$ cat config.mk
export PLATFORM = asap7
export DESIGN_NAME = mesh_rr_arbiter
export DESIGN_NICKNAME = d
export VERILOG_FILES = /design/src/rtl/mesh_rr_arbiter.sv
export SDC_FILE = /design/constraint.sdc
export NUM_CORES = 1
export LEC_CHECK = 0
export ABC_AREA = 1
export BUFFER_PORTS_ARGS = -buffer_cell BUFx2_ASAP7_75t_R
export CORE_MARGIN = 0.5
export CORE_UTILIZATION = 54
export CORNER = TC
export DETAILED_ROUTE_END_ITERATION = 12
export PLACE_DENSITY = 0.79
export SETUP_SLACK_MARGIN = 10.0
export SLEW_MARGIN = 20
export SYNTH_ARGS = -nofsm -noshare
export SYNTH_HDL_FRONTEND = slang
export SYNTH_SLANG_ARGS = --single-unit
$ cat constraint.sdc
# times in ps, capacitances in fF
create_clock -name clk -period 410 [get_ports clk]
set_clock_uncertainty 15 [all_clocks]
set_input_delay 61.5 -clock clk [delete_from_list [all_inputs] [get_ports clk]]
set_output_delay 61.5 -clock clk [all_outputs]
set_load 0.5 [all_outputs]
$ cat src/rtl/mesh_rr_arbiter.sv
// Round-robin arbiter for one shared mesh output with multi-flit grant hold.
// Define ARB_HOLD_TIMEOUT_EN to bound a held grant to HOLD_MAX cycles.
module mesh_rr_arbiter #(
    parameter int N_PORTS  = 5,
    parameter int HOLD_MAX = 16
) (
    input  logic                       clk,
    input  logic                       reset,
    input  logic [N_PORTS-1:0]         portRequest,
    input  logic [N_PORTS-1:0]         portHold,
    output logic [N_PORTS-1:0]         portGrant,
    output logic                       grantValid,
    output logic [$clog2(N_PORTS)-1:0] grantIndex,
    output logic                       holdTimeout
);

    localparam int IW = $clog2(N_PORTS);
    localparam logic [N_PORTS-1:0] ONE = N_PORTS'(1);

    // An out-of-range parameter fails elaboration on an unknown module.
    if (N_PORTS < 2 || N_PORTS > 16 || HOLD_MAX < 2 || HOLD_MAX > 256) begin : g_bad_param
        mesh_rr_arbiter_illegal_parameter u_bad ();
    end

    typedef enum logic {
        IDLE,
        GRANTED
    } state_t;

    state_t                 state;
    logic [IW-1:0]          ptr;
    logic [IW-1:0]          base;
    logic [IW-1:0]          next_ptr;
    logic [IW-1:0]          win_idx;
    logic                   found;
    logic                   owner_req;
    logic                   owner_hold;
    logic                   keep;
    logic                   timeout_hit;
    logic [2*N_PORTS-1:0]   req_dbl;
    logic [N_PORTS-1:0]     req_rot;
    logic [IW:0]            sum;

    always_comb begin
        owner_req  = portRequest[grantIndex];
        owner_hold = portHold[grantIndex];
        next_ptr   = (grantIndex == IW'(N_PORTS - 1)) ? '0 : grantIndex + 1'b1;
        keep       = (state == GRANTED) && owner_req && owner_hold && !timeout_hit;
        // A releasing owner scans from its successor, so it ranks last.
        base       = (state == GRANTED) ? next_ptr : ptr;
    end

    always_comb begin
        found   = 1'b0;
        win_idx = '0;
        sum     = '0;
        req_dbl = {portRequest, portRequest} >> base;
        req_rot = req_dbl[N_PORTS-1:0];
        for (int i = 0; i < N_PORTS; i++) begin
            if (!found && req_rot[i]) begin
                found = 1'b1;
                sum   = {1'b0, base} + (IW+1)'(i);
                if (sum >= (IW+1)'(N_PORTS)) begin
                    sum = sum - (IW+1)'(N_PORTS);
                end
                win_idx = sum[IW-1:0];
            end
        end
    end

    always_ff @(posedge clk) begin
        if (reset) begin
            state      <= IDLE;
            ptr        <= '0;
            portGrant  <= '0;
            grantValid <= 1'b0;
            grantIndex <= '0;
        end else begin
            unique case (state)
                IDLE: begin
                    if (found) begin
                        state      <= GRANTED;
                        portGrant  <= ONE << win_idx;
                        grantValid <= 1'b1;
                        grantIndex <= win_idx;
                    end
                end
                GRANTED: begin
                    if (!keep) begin
                        ptr <= next_ptr;
                        if (found) begin
                            portGrant  <= ONE << win_idx;
                            grantIndex <= win_idx;
                        end else begin
                            state      <= IDLE;
                            portGrant  <= '0;
                            grantValid <= 1'b0;
                            grantIndex <= '0;
                        end
                    end
                end
                default: state <= IDLE;
            endcase
        end
    end

`ifdef ARB_HOLD_TIMEOUT_EN
    localparam int CW = $clog2(HOLD_MAX + 1);

    logic [CW-1:0] hold_cnt;
    logic          timeout_q;

    // hold_cnt is the number of cycles the current grant has been visible.
    assign timeout_hit = (state == GRANTED) && owner_req && owner_hold &&
                         (hold_cnt == CW'(HOLD_MAX));

    always_ff @(posedge clk) begin
        if (reset) begin
            hold_cnt  <= '0;
            timeout_q <= 1'b0;
        end else begin
            timeout_q <= timeout_hit;
            if (keep) begin
                hold_cnt <= hold_cnt + 1'b1;
            end else if (found) begin
                hold_cnt <= CW'(1);
            end else begin
                hold_cnt <= '0;
            end
        end
    end

    assign holdTimeout = timeout_q;
`else
    assign timeout_hit = 1'b0;
    assign holdTimeout = 1'b0;
`endif

`ifndef SYNTHESIS
    a_onehot : assert property (@(posedge clk) disable iff (reset)
        $onehot0(portGrant));
    a_valid : assert property (@(posedge clk) disable iff (reset)
        grantValid == (|portGrant));
    a_index : assert property (@(posedge clk) disable iff (reset)
        grantValid ? portGrant[grantIndex] : (grantIndex == '0));
`endif

endmodule

# Yosys cells after proc, flatten, opt, wreduce, memory -nomap -nowiden
# Cells that the tools add are included.
totals:
  regBits: 13
  latchBits: 0
  ram_bits: 0
  romBits: 0
  in_bits: 12
  out_inout_bits: 10
  wordCells: 78
  memories: 0
op_classes:
  addsub: 10
  mul: 0
  div_mod_pow: 0
  n_lt_le_gt_ge: 6
  eq_ne: 4
  shifts: 2
  n_mux: 36
  bitwise: 2
  reduce_logical: 13
op_table:
  columns: ["operator", "count"]
  rows:
  - ["$mux 3", 15]
  - ["$ge 4x3->1 const B", 4]
  - ["$mux 5", 3]
  - ["$sub 3x3->3 const B", 5]
  - ["$mux 1", 12]
  - ["$pmux 5 s2", 1]
  - ["$shr 10x3->5", 1]
  - ["$add 3x2->4 const B", 2]
  - ["$bmux 1 s3", 2]
  - ["$logic_and 1x1->1", 6]
  - ["$ne 2x2->1 const B", 3]
  - ["$pmux 3 s2", 1]
  - ["$shl 1x3->5 const A", 1]
  - ["$add 3x1->4 const B", 1]
  - ["$add 3x3->4 const B", 1]
  - ["$logic_not 1->1", 4]
  - ["$lt 3x4->1 const B", 1]
  - ["$pmux 1 s2", 2]
  - ["$reduce_and 2->1", 2]
  - ["$add 3x1->3 const B", 1]
  - ["$eq 3x3->1 const B", 1]
  - ["$ge 3x3->1 const B", 1]
  - ["$reduce_and 3->1", 1]
  - ["$not 1->1", 2]

# Depth between registers and ports, before layout
# Gate-level depths: netlist of run 1.
depth:
  word_depth: 21
  mapped_depth: 17
  mapped_depth_nobuf: 15

# Worst setup path after synthesis of run 1
# Ideal clock, no wire load.
synth_path:
  path_type: "register to register"
  startpoint: "reg state"
  endpoint: "reg grantIndex[1]"
  setup_ps: 18.8
  arrival_ps: 400.4
  t_required_ps: 376.2
  path_slack_ps: -24.2
  stages_incl_launch_ff: 16
  n_path_buf: 2
  synth_period_minus_slack_ps: 434.2
  cell_sequence: "DFFHQNx1 INVx4 OR2x6 BUFx12f OAI21x1 BUFx12f NOR2x2 OAI21x1 AOI21x1 NOR2x2 NAND2x2 NOR2x2 NAND3x2 AOI21x1 AOI21x1 OA21x2"
synth_via:
  elab_chain_len: 18
  word_cells_on_any_way: 49
  cone_classes: "add/sub: 9; order compare: 5; eq/ne: 2; shift: 1; mux: 20; bitwise: 1; reduce/logical: 11"
synth_rtl:
  columns: ["element", "line", "rtl"]
  rows:
  - ["from (decl)", "30", "state_t state;"]
  - ["from (signal assigned)", "73", "state <= IDLE;"]
  - ["from (signal assigned)", "82", "state <= GRANTED;"]
  - ["from (signal assigned)", "95", "state <= IDLE;"]
  - ["parallel branches: the longest is 18 deep, another holds $add 3x1->4", null, null]
  - ["to (signal assigned)", "85", "grantIndex <= win_idx;"]
  - ["to (signal assigned)", "93", "grantIndex <= win_idx;"]
  - ["to (decl)", "13", "output logic [$clog2(N_PORTS)-1:0] grantIndex,"]
# Parallel ways; which one is timed is not known. The select of a mux whose other input is x is not followed.
# A chain may end at the register's enable or synchronous reset.

# Worst setup path after layout of run 1
layout_path:
  startpoint: "reg grantIndex[0]"
  endpoint: "reg portGrant[2]"
layout_via:
  elab_chain_len: 21
  word_cells_on_any_way: 56
  cone_classes: "add/sub: 10; order compare: 5; eq/ne: 3; shift: 2; mux: 25; reduce/logical: 11"
layout_rtl:
  columns: ["element", "line", "rtl"]
  rows:
  - ["parallel branches: the longest is 21 deep, another holds $add 3x1->4", null, null]
  - ["to (signal assigned)", "83", "portGrant <= ONE << win_idx;"]
  - ["to (signal assigned)", "92", "portGrant <= ONE << win_idx;"]
  - ["to (decl)", "11", "output logic [N_PORTS-1:0] portGrant,"]
# Parallel ways; which one is timed is not known. The select of a mux whose other input is x is not followed.

==> out/results.tsv, run 1 <==
metric	value	unit
clock root cell	BUFx2	
hold crit path type	primary input to flop	
DR top layer	M5	
footprint of the multi-input gates	20.0	µm²
Pins Over Slew Limit	0	
Worst Setup End Kind	flop	
via-per-instance ratio	6.20	
register area	3.51	µm²
Startpoint Class	flop	
instance count of the mapped netlist	241	
syn avg cell area	0.111	µm²
syn nets	253	
die area	64.5	µm²
Die Y	8.03	µm
grt ovf	0	
routed wl M3	280	µm
share of the synthesized area in the top cell type	16.2	%
gr usage total	10.3	%
Clock Latency Late Sink	42	ps
critical-path cell list	BUFx6f -> XNOR2x1 -> INVx1 -> OAI21x1 -> AOI21x1 -> INVx3 -> BUFx6f -> OAI21x1 -> NAND2x1 -> NOR2x1 -> AOI21x1 -> NAND2x1 -> NOR2x1 -> NAND2x1 -> NOR2x1 -> NAND2x1 -> AOI21x1	
Seq/Total Area, Yosys	13.1	%
Max-cap violations	0	
CP top delay family	simple AND/OR/NAND/NOR gates	
WP data arrival	432	ps
Required @ worst endpoint	425	ps
antenna-violating nets left	0	
CTS clk-pin slew, worst paths	25	ps
1st-iter DRT viols	17	
Layout Nets	310	
largest area contributor in the netlist	AOI21x1	
Clock Tree Buf Depth	2	
Final WS setup	-7.35	ps
M2 wire length	197	µm
CP max-delay cell	DFFHQNx1	
post-synthesis register bit count	12	
Final GP Congestion	0.516	
post-synth cell types	33	
reg2reg setup slack	-7	ps
FILL cells	249	
compound-gate portion of the synthesized area	32.8	%
Num Clock Sinks	12	
synth top area cells	AOI21x1 (16%), NAND2x1 (13%), DFFHQNx1 (13%)	
Starting Density	56.8	%
Site Rows	25	
actual slew at the worst max-slew pin	64.6	ps
CP most frequent cell	NAND2x1	
RSZ-0062 raised after global routing	yes	
core box area	47.0	µm²
share of cells above drive strength 1	37.7	%
synthesized cell area	26.7	µm²
Yosys Warn Count	1	
final cycle utilization of the critical path	102	%
maximum number of pins on one net before global-route repair	16	
DRC Markers	0	
largest family of logic cells by synthesized area	simple AND/OR/NAND/NOR gates	
first-pass iteration count of the detailed router	2	
M4 wire length	33	µm
Critical path buffers and inverters	4	
CP Max Fanout	6	
XOR/XNOR Fraction of Synth Area	1.26	%
Adder-Cell Fraction of Synth Area	0.491	%
status	finished, violations left	
final setup violation count	6	
maximum clock rate	2400	MHz
# IOs	22	
CP max stage delay	66	ps
failing checks	negative setup slack	
critical path type	flop to flop	
# port buffers	20	
total CTS buffers	3	
WL final	518	µm
slew margin rel.	79.8	%
Tmin final	417	ps
commonest register cell after synthesis	DFFHQNx1	
# diodes	0	
final hold vios	0	
CTS H-tree depth	1	
Async SR Flop Fraction	0	%
first-pass GRT wire length	881	µm
Area growth, synth to finish	24.8	%
CTS hold repair buffers	0	
CTS tree	done	
WL/cell	1.49	µm
via count	2153	
simple-gate share of the synthesized area	39.4	%
vias in the first global route	1960	
Die Wd	8.03	µm
post-DP HPWL	408	µm
pre-CTS setup slack	-15.3	ps
==> cells by family after synthesis <==
group,count (synthesis)
AND/OR/NAND/NOR,102
AO/OA/AOI/OAI,78
buffers and inverters,45
flip-flops,12
XOR/XNOR,2
adder cells (fa/ha/maj),1
other,1
==> worst paths after layout <==
kind / cells after the start / start / to
setup / recovery: 17 / grantIndex[0] / portGrant[2]
hold / removal: 2 / reset / portGrant[2]
setup reg to reg: 17 / grantIndex[0] / portGrant[2]
hold reg to reg: 1 / ptr[2] / ptr[2]
==> layer usage <==
metal	vias to the layer above	track usage, %
M2	1156	22.9
M6	0	0
M3	102	23.2
M5	0	1.13
M1	881	-
M7	-	0
M4	14	1.96
==> per-stage QoR <==
stage / setup TNS, ps / utilization [%] / cells / area [µm²] / hold slack (ps)
2_1_floorplan: -125 / - / 241 / 26.7 / 35.1
3_3_place_gp: -67.4 / 66.8 / 332 / 31.4 / 37.1
3_5_place_dp: -67.6 / 66.8 / 332 / 31.4 / 39.0
4_1_cts: -12.4 / 70.3 / 345 / 33.1 / 24.6
5_1_grt: -102 / 70.9 / 347 / 33.3 / 24.0
6_report: -25.9 / 70.9 / 347 / 33.3 / 24.8
==> worst reg2reg max path: stages, from the launching register on <==
cell and delay [ps]:
DFFHQNx1 66, BUFx6f 24, XNOR2x1 25, INVx1 16
OAI21x1 18, AOI21x1 25, INVx3 24, BUFx6f 22
OAI21x1 10, NAND2x1 23, NOR2x1 28, AOI21x1 20
NAND2x1 14, NOR2x1 14, NAND2x1 15, NOR2x1 20
NAND2x1 13, AOI21x1 12
==> what timing repair did <==
action | CTS | global route
pin swaps | 12 | 8
setup buffers | 8 | 1
gates cloned | 1 | 1
gates resized for setup | 12 | 3
endpoints found under the setup margin | 7 | 8
==> cell usage after synthesis, types with 4 or more instances <==
cell,instances
NAND2x1,41
AND2x2,11
INVx2,4
AO21x1,13
NAND3x1,6
BUFx2,6
NOR2x1,29
INVx1,22
AOI21x1,37
DFFHQNx1,12
OAI21x1,21
NOR2x2,6
==> layout by cell type (no fill, tap or decap), types with 2 or more instances in the layout <==
cell      instances
AO21x1           13
DFFHQNx1         11
NOR3x1            3
NAND3x1           6
AO22x1            2
NAND2x1          40
NOR2x1           25
NOR2x2           10
INVx1            22
OA21x2            3
INVx4             2
NAND3x2           2
AOI21x1          37
BUFx3            31
NAND2x2           2
INVx2             3
AND2x2           11
BUFx4f            2
INVx3             3
BUFx2            23
OAI21x1          21
BUFx6f           14
==> registers in the layout (all words and copies together), names as in the netlist <==
register    cells
grantIndex      2
grantValid      1
portGrant       5
ptr             3
state           1
==> layout make-up <==
class / instances / share of cell area [%]
flip-flops and latches: 12 / 10.5
well taps: 50 / 4.37
tie cells: 1 / 0.131
repair buffers: 66 / 19.0
multi-input cells: 183 / 60.1
inverters: 31 / 4.90
clock buffers: 4 / 1.01
Power of run 1 is not shown: default switching activity piles up to over one toggle a cycle in this logic, so the estimate is an artifact.
==> run 2: changes to the inputs <==
--- a/config.mk
+++ b/config.mk
@@ -12,7 +12,6 @@
 export CORNER = TC
 export DETAILED_ROUTE_END_ITERATION = 12
 export PLACE_DENSITY = 0.79
-export SETUP_SLACK_MARGIN = 10.0
 export SLEW_MARGIN = 20
 export SYNTH_ARGS = -nofsm -noshare
 export SYNTH_HDL_FRONTEND = slang
==> out/results.tsv, run 2 (synthesis gave the netlist of run 1 again) <==
metric	value	unit	change
status	finished, violations left		unchanged
failing checks	negative setup slack		unchanged
antenna-violating nets left	0		unchanged
core box area	47.0	µm²	unchanged
DRC Markers	0		unchanged
first-pass iteration count of the detailed router	3		was 2
Tmin final	420	ps	was 417 ps
Die Wd	8.03	µm	unchanged
maximum number of pins on one net before global-route repair	16		unchanged
final cycle utilization of the critical path	102	%	about the same
Area growth, synth to finish	24.5	%	was 24.8%
pre-CTS setup slack	-15.3	ps	unchanged
Largest register FFs	5		unchanged
Starting Density	56.8	%	unchanged
Pins Over Slew Limit	0		unchanged
vias in the first global route	1978		was 1,960
CTS hold repair buffers	0		unchanged
WL final	508	µm	was 518 µm
Num Clock Sinks	12		unchanged
1st-iter DRT viols	19		was 17
RSZ-0062 raised after global routing	yes		unchanged
hold crit path type	primary input to flop		unchanged
CTS H-tree depth	1		unchanged
# diodes	0		unchanged
Final WS setup	-9.96	ps	was -7.35 ps
CP Max Fanout	5		was 6
worst setup path start	grantIndex[0]		unchanged
Min-Delay Startpoint	reset		unchanged
share of cells above drive strength 1	37.5	%	was 37.7%
Clock Tree Buf Depth	2		unchanged
via count	2095		was 2,153
Post-Route Setup TNS	-28.5	ps	was -25.9 ps
WP data arrival	435	ps	was 432 ps
total CTS buffers	3		unchanged
Worst Setup End Kind	flop		unchanged
gr usage total	10.2	%	was 10.3%
Worst R2R Path Depth	17		unchanged
post-DP HPWL	408	µm	unchanged
actual slew at the worst max-slew pin	63.6	ps	was 64.6 ps
worst r2r src	grantIndex[0]		unchanged
Startpoint Class	flop		unchanged
routed wl M3	276	µm	was 280 µm
routing usage on M4	2.59	%	was 1.96%
critical path type	flop to flop		unchanged
via-per-instance ratio	6.05		was 6.20
Final GP Congestion	0.516		unchanged
maximum clock rate	2380	MHz	was 2400 MHz
GRT M2 Usage	22.0	%	was 22.9%
final setup violation count	5		was 6
Site Rows	25		unchanged
Clock Latency Late Sink	42	ps	about the same
Top Usage Layer GRT	M3		unchanged
final hold vios	0		unchanged
CTS tree	done		unchanged
# port buffers	20		unchanged
Required @ worst endpoint	425	ps	about the same
# IOs	22		unchanged
first-pass GRT wire length	872	µm	was 881 µm
most common cell after layout, fill and taps aside	NAND2x1		unchanged
Die Y	8.03	µm	unchanged
Top Registers	portGrant: 5 flops, ptr: 3 flops, grantIndex: 2 flops		unchanged
Reg with most FFs	portGrant		unchanged
Layout Nets	309		was 310
grt M3 use	22.9	%	was 23.2%
FILL cells	254		was 249
WL/cell	1.47	µm	was 1.49 µm
die area	64.5	µm²	unchanged
M2 wire length	188	µm	was 197 µm
M4 wire length	38	µm	was 33 µm
clock root cell	BUFx2		unchanged
slew margin rel.	80.1	%	was 79.8%
Max-cap violations	0		unchanged
most frequent cells in the layout	NAND2x1 (40), AOI21x1 (37), BUFx3 (30)		was NAND2x1 (40), AOI21x1 (37), BUFx3 (31)
Hold Path Cell Cnt	2		unchanged
grt ovf	0		unchanged
CTS clk-pin slew, worst paths	24	ps	was 25 ps
-- run 2: changes by cell type in the layout (fill, tap and decap cells not counted), sizes merged --
| cell | before | now |
|---|---|---|
| BUF | 70 | 69 |
-- run 2: critical path: stages, from the launching register on --
cell and delay [ps]:
DFFHQNx1 66, BUFx6f 24, XNOR2x1 25, INVx1 15, OAI21x1 19, AOI21x1 24
BUFx6f 29, AOI21x1 21, NOR2x2 25, BUFx6f 25, NOR2x2 9, AOI21x1 10
NAND2x1 17, NOR2x1 13, NAND2x1 22, BUFx3 23, NAND2x1 10, AOI21x1 13
-- run 2: path summary, 6_finish.rpt --
| kind | endpoint | slack (ps) |
|---|---|---|
| worst max-delay path | portGrant[3] | -10 |
| worst min-delay path | portGrant[2] | 25 |
| worst max register to register | portGrant[3] | -10 |
| worst min register to register | ptr[1] | 41 |
-- run 2: layer usage --
| layer | vias up | share of wire (%) |
|---|---|---|
| M4 | 16 | 7.5 |
| M5 | 0 | 0.98 |
| M6 | 0 | 0 |
| M3 | 94 | 54 |
| M1 | 879 | - |
| M7 | - | 0 |
| M2 | 1106 | 37 |
-- run 2: per-stage QoR --
stage               instances  hold WS, ps  utilization (%)  instance area, µm²
floorplan                 241         35.1                -                26.7
global placement          332         37.1             66.8                31.4
detailed placement        332         39.0             66.8                31.4
CTS                       344         24.6             70.0                32.9
global route              346         24.0             70.7                33.3
finish                    346         24.9             70.7                33.3
-- run 2: final cells by class --
class | count | area (µm²) | share of cell area, %
Inverter | 31 | 1.63 | 4.91
Timing Repair Buffer | 65 | 6.24 | 18.8
Tie cell | 1 | 0.0437 | 0.132
Multi-Input combinational cell | 183 | 20.0 | 60.2
Sequential cell | 12 | 3.51 | 10.6
Tap cell | 50 | 1.46 | 4.38
Clock buffer | 4 | 0.335 | 1.01
-- run 2: what timing repair did --
| action | 4_1_cts | 5_1_grt |
|---|---|---|
| pin swaps | 9 | 9 |
| gates cloned | 1 | 1 |
| setup buffers | 7 | 1 |
| endpoints found under the hold margin | 0 | 0 |
| gates resized for setup | 11 | 4 |
| setup endpoints to repair | 7 | 7 |
Power of run 2 is left out for the same reason.
==> run 3: changes to the inputs <==
--- a/config.mk
+++ b/config.mk
@@ -12,6 +12,7 @@
 export CORNER = TC
 export DETAILED_ROUTE_END_ITERATION = 12
 export PLACE_DENSITY = 0.79
+export SKIP_CTS_REPAIR_TIMING = 1
 export SLEW_MARGIN = 20
 export SYNTH_ARGS = -nofsm -noshare
 export SYNTH_HDL_FRONTEND = slang
==> out/results.tsv, run 3 (synthesis gave the netlist of run 1 again) <==
metric	value	unit	change
status	finished, violations left		unchanged
failing checks	negative setup slack		unchanged
Num Clock Sinks	12		unchanged
Die Y	8.03	µm	unchanged
total CTS buffers	3		unchanged
M4 wire length	30	µm	was 38 µm
M2 wire length	194	µm	was 188 µm
Worst Setup End Kind	flop		unchanged
DR top layer	M5		unchanged
CTS tree	done		unchanged
reg2reg setup slack	-11	ps	was -10 ps
Clock Latency Late Sink	42	ps	about the same
gr usage total	9.50	%	was 10.2%
WL/cell	1.48	µm	was 1.47 µm
Worst Setup EP	portGrant[2]		was portGrant[3]
clock root cell	BUFx2		unchanged
share of cells above drive strength 1	37.8	%	was 37.5%
Layout Nets	309		unchanged
first-pass GRT wire length	821	µm	was 872 µm
Starting Density	56.8	%	unchanged
Final GP Congestion	0.516		unchanged
Required @ worst endpoint	425	ps	about the same
CTS H-tree depth	1		unchanged
Largest register FFs	5		unchanged
die area	64.5	µm²	unchanged
vias in the first global route	1884		was 1,978
worst setup path start	grantIndex[0]		unchanged
critical path type	flop to flop		unchanged
core box area	47.0	µm²	unchanged
hold crit path type	primary input to flop		unchanged
Worst R2R Path Depth	17		unchanged
Area growth, synth to finish	23.9	%	was 24.5%
worst r2r src	grantIndex[0]		unchanged
DRC Markers	0		unchanged
CP Max Fanout	7		was 5
Final WS setup	-10.5	ps	was -9.96 ps
# port buffers	20		unchanged
Non-Filler Instances	346		unchanged
WL final	512	µm	was 508 µm
Site Rows	25		unchanged
actual slew at the worst max-slew pin	65.1	ps	was 63.6 ps
CTS clk-pin slew, worst paths	25	ps	was 24 ps
via-per-instance ratio	6.14		was 6.05
# diodes	0		unchanged
final cycle utilization of the critical path	103	%	was 102%
Tmin final	421	ps	was 420 ps
Clock Tree Buf Depth	2		unchanged
final setup violation count	6		was 5
Reg with most FFs	portGrant		unchanged
RR Endpoint	portGrant[2]		was portGrant[3]
slew margin rel.	79.7	%	was 80.1%
post-DP HPWL	408	µm	unchanged
Die Wd	8.03	µm	unchanged
Startpoint Class	flop		unchanged
maximum number of pins on one net before global-route repair	16		unchanged
# IOs	22		unchanged
Pins Over Slew Limit	0		unchanged
via count	2126		was 2,095
maximum clock rate	2380	MHz	about the same
RSZ-0062 raised after global routing	yes		unchanged
routed wl M3	281	µm	was 276 µm
Max-cap violations	0		unchanged
final hold vios	0		unchanged
antenna-violating nets left	0		unchanged
first-pass iteration count of the detailed router	3		unchanged
WP data arrival	436	ps	was 435 ps
Inst Count DP	332		unchanged
Top Registers	portGrant: 5 flops, ptr: 3 flops, grantIndex: 2 flops		unchanged
most common cell after layout, fill and taps aside	NAND2x1		unchanged
grt ovf	0		unchanged
1st-iter DRT viols	31		was 19
most frequent cells in the layout	NAND2x1 (39), AOI21x1 (37), BUFx3 (33)		was NAND2x1 (40), AOI21x1 (37), BUFx3 (30)
[run 3: worst max-delay path, stage by stage, from the launching register on]
cell	delay, ps
DFFHQNx1	66
BUFx3	26
XNOR2x1	25
INVx1	15
OAI21x1	18
AOI21x1	24
INVx3	22
BUFx3	23
OAI21x1	11
NAND2x1	25
NOR2x2	25
NAND3x1	20
NAND2x1	14
NOR2x1	13
NAND2x1	17
NOR2x1	21
NAND2x1	13
AOI21x1	12
[run 3: how the worst min path moves through the flow]
stage	start	to	slack (ps)	cells after the start
after floorplan	ptr[1]	ptr[1]	35	1
after global placement	ptr[2]	ptr[2]	37	1
after detailed placement	ptr[2]	ptr[2]	39	1
after CTS	reset	portGrant[2]	25	2
after global routing	reset	portGrant[0]	23	2
final	reset	portGrant[2]	24	2
[run 3: layout make-up]
| class | count | area, µm² |
|---|---|---|
| clock buffer | 4 | 0.335 |
| tap | 50 | 1.46 |
| sequential | 12 | 3.51 |
| tie | 1 | 0.0437 |
| timing repair buffer | 65 | 6.02 |
| fill | 252 | 13.9 |
| multi-input combinational | 183 | 20.1 |
| inverter | 31 | 1.63 |
[run 3: routing by layer]
layer	up-vias	track usage, %
M4	12	1.70
M3	88	21.0
M7	-	0
M1	879	-
M6	0	0
M2	1147	21.6
M5	0	0.993
[run 3: through the flow]
| step | area (µm²) | setup WS (ps) | util (%) | TNS, ps | hold WS, ps |
|---|---|---|---|---|---|
| detailed placement | 31.4 | -15.3 | 66.8 | -67.6 | 39.0 |
| global route | 33.1 | -25.6 | 70.4 | -143 | 23.5 |
| finish | 33.1 | -10.5 | 70.4 | -46.3 | 24.1 |
| CTS | 31.7 | -13.7 | 67.5 | -62.0 | 24.5 |
| floorplan | 26.7 | -24.2 | - | -125 | 35.1 |
| global placement | 31.4 | -15.6 | 66.8 | -67.4 | 37.1 |
Power of run 3 is left out for the same reason.
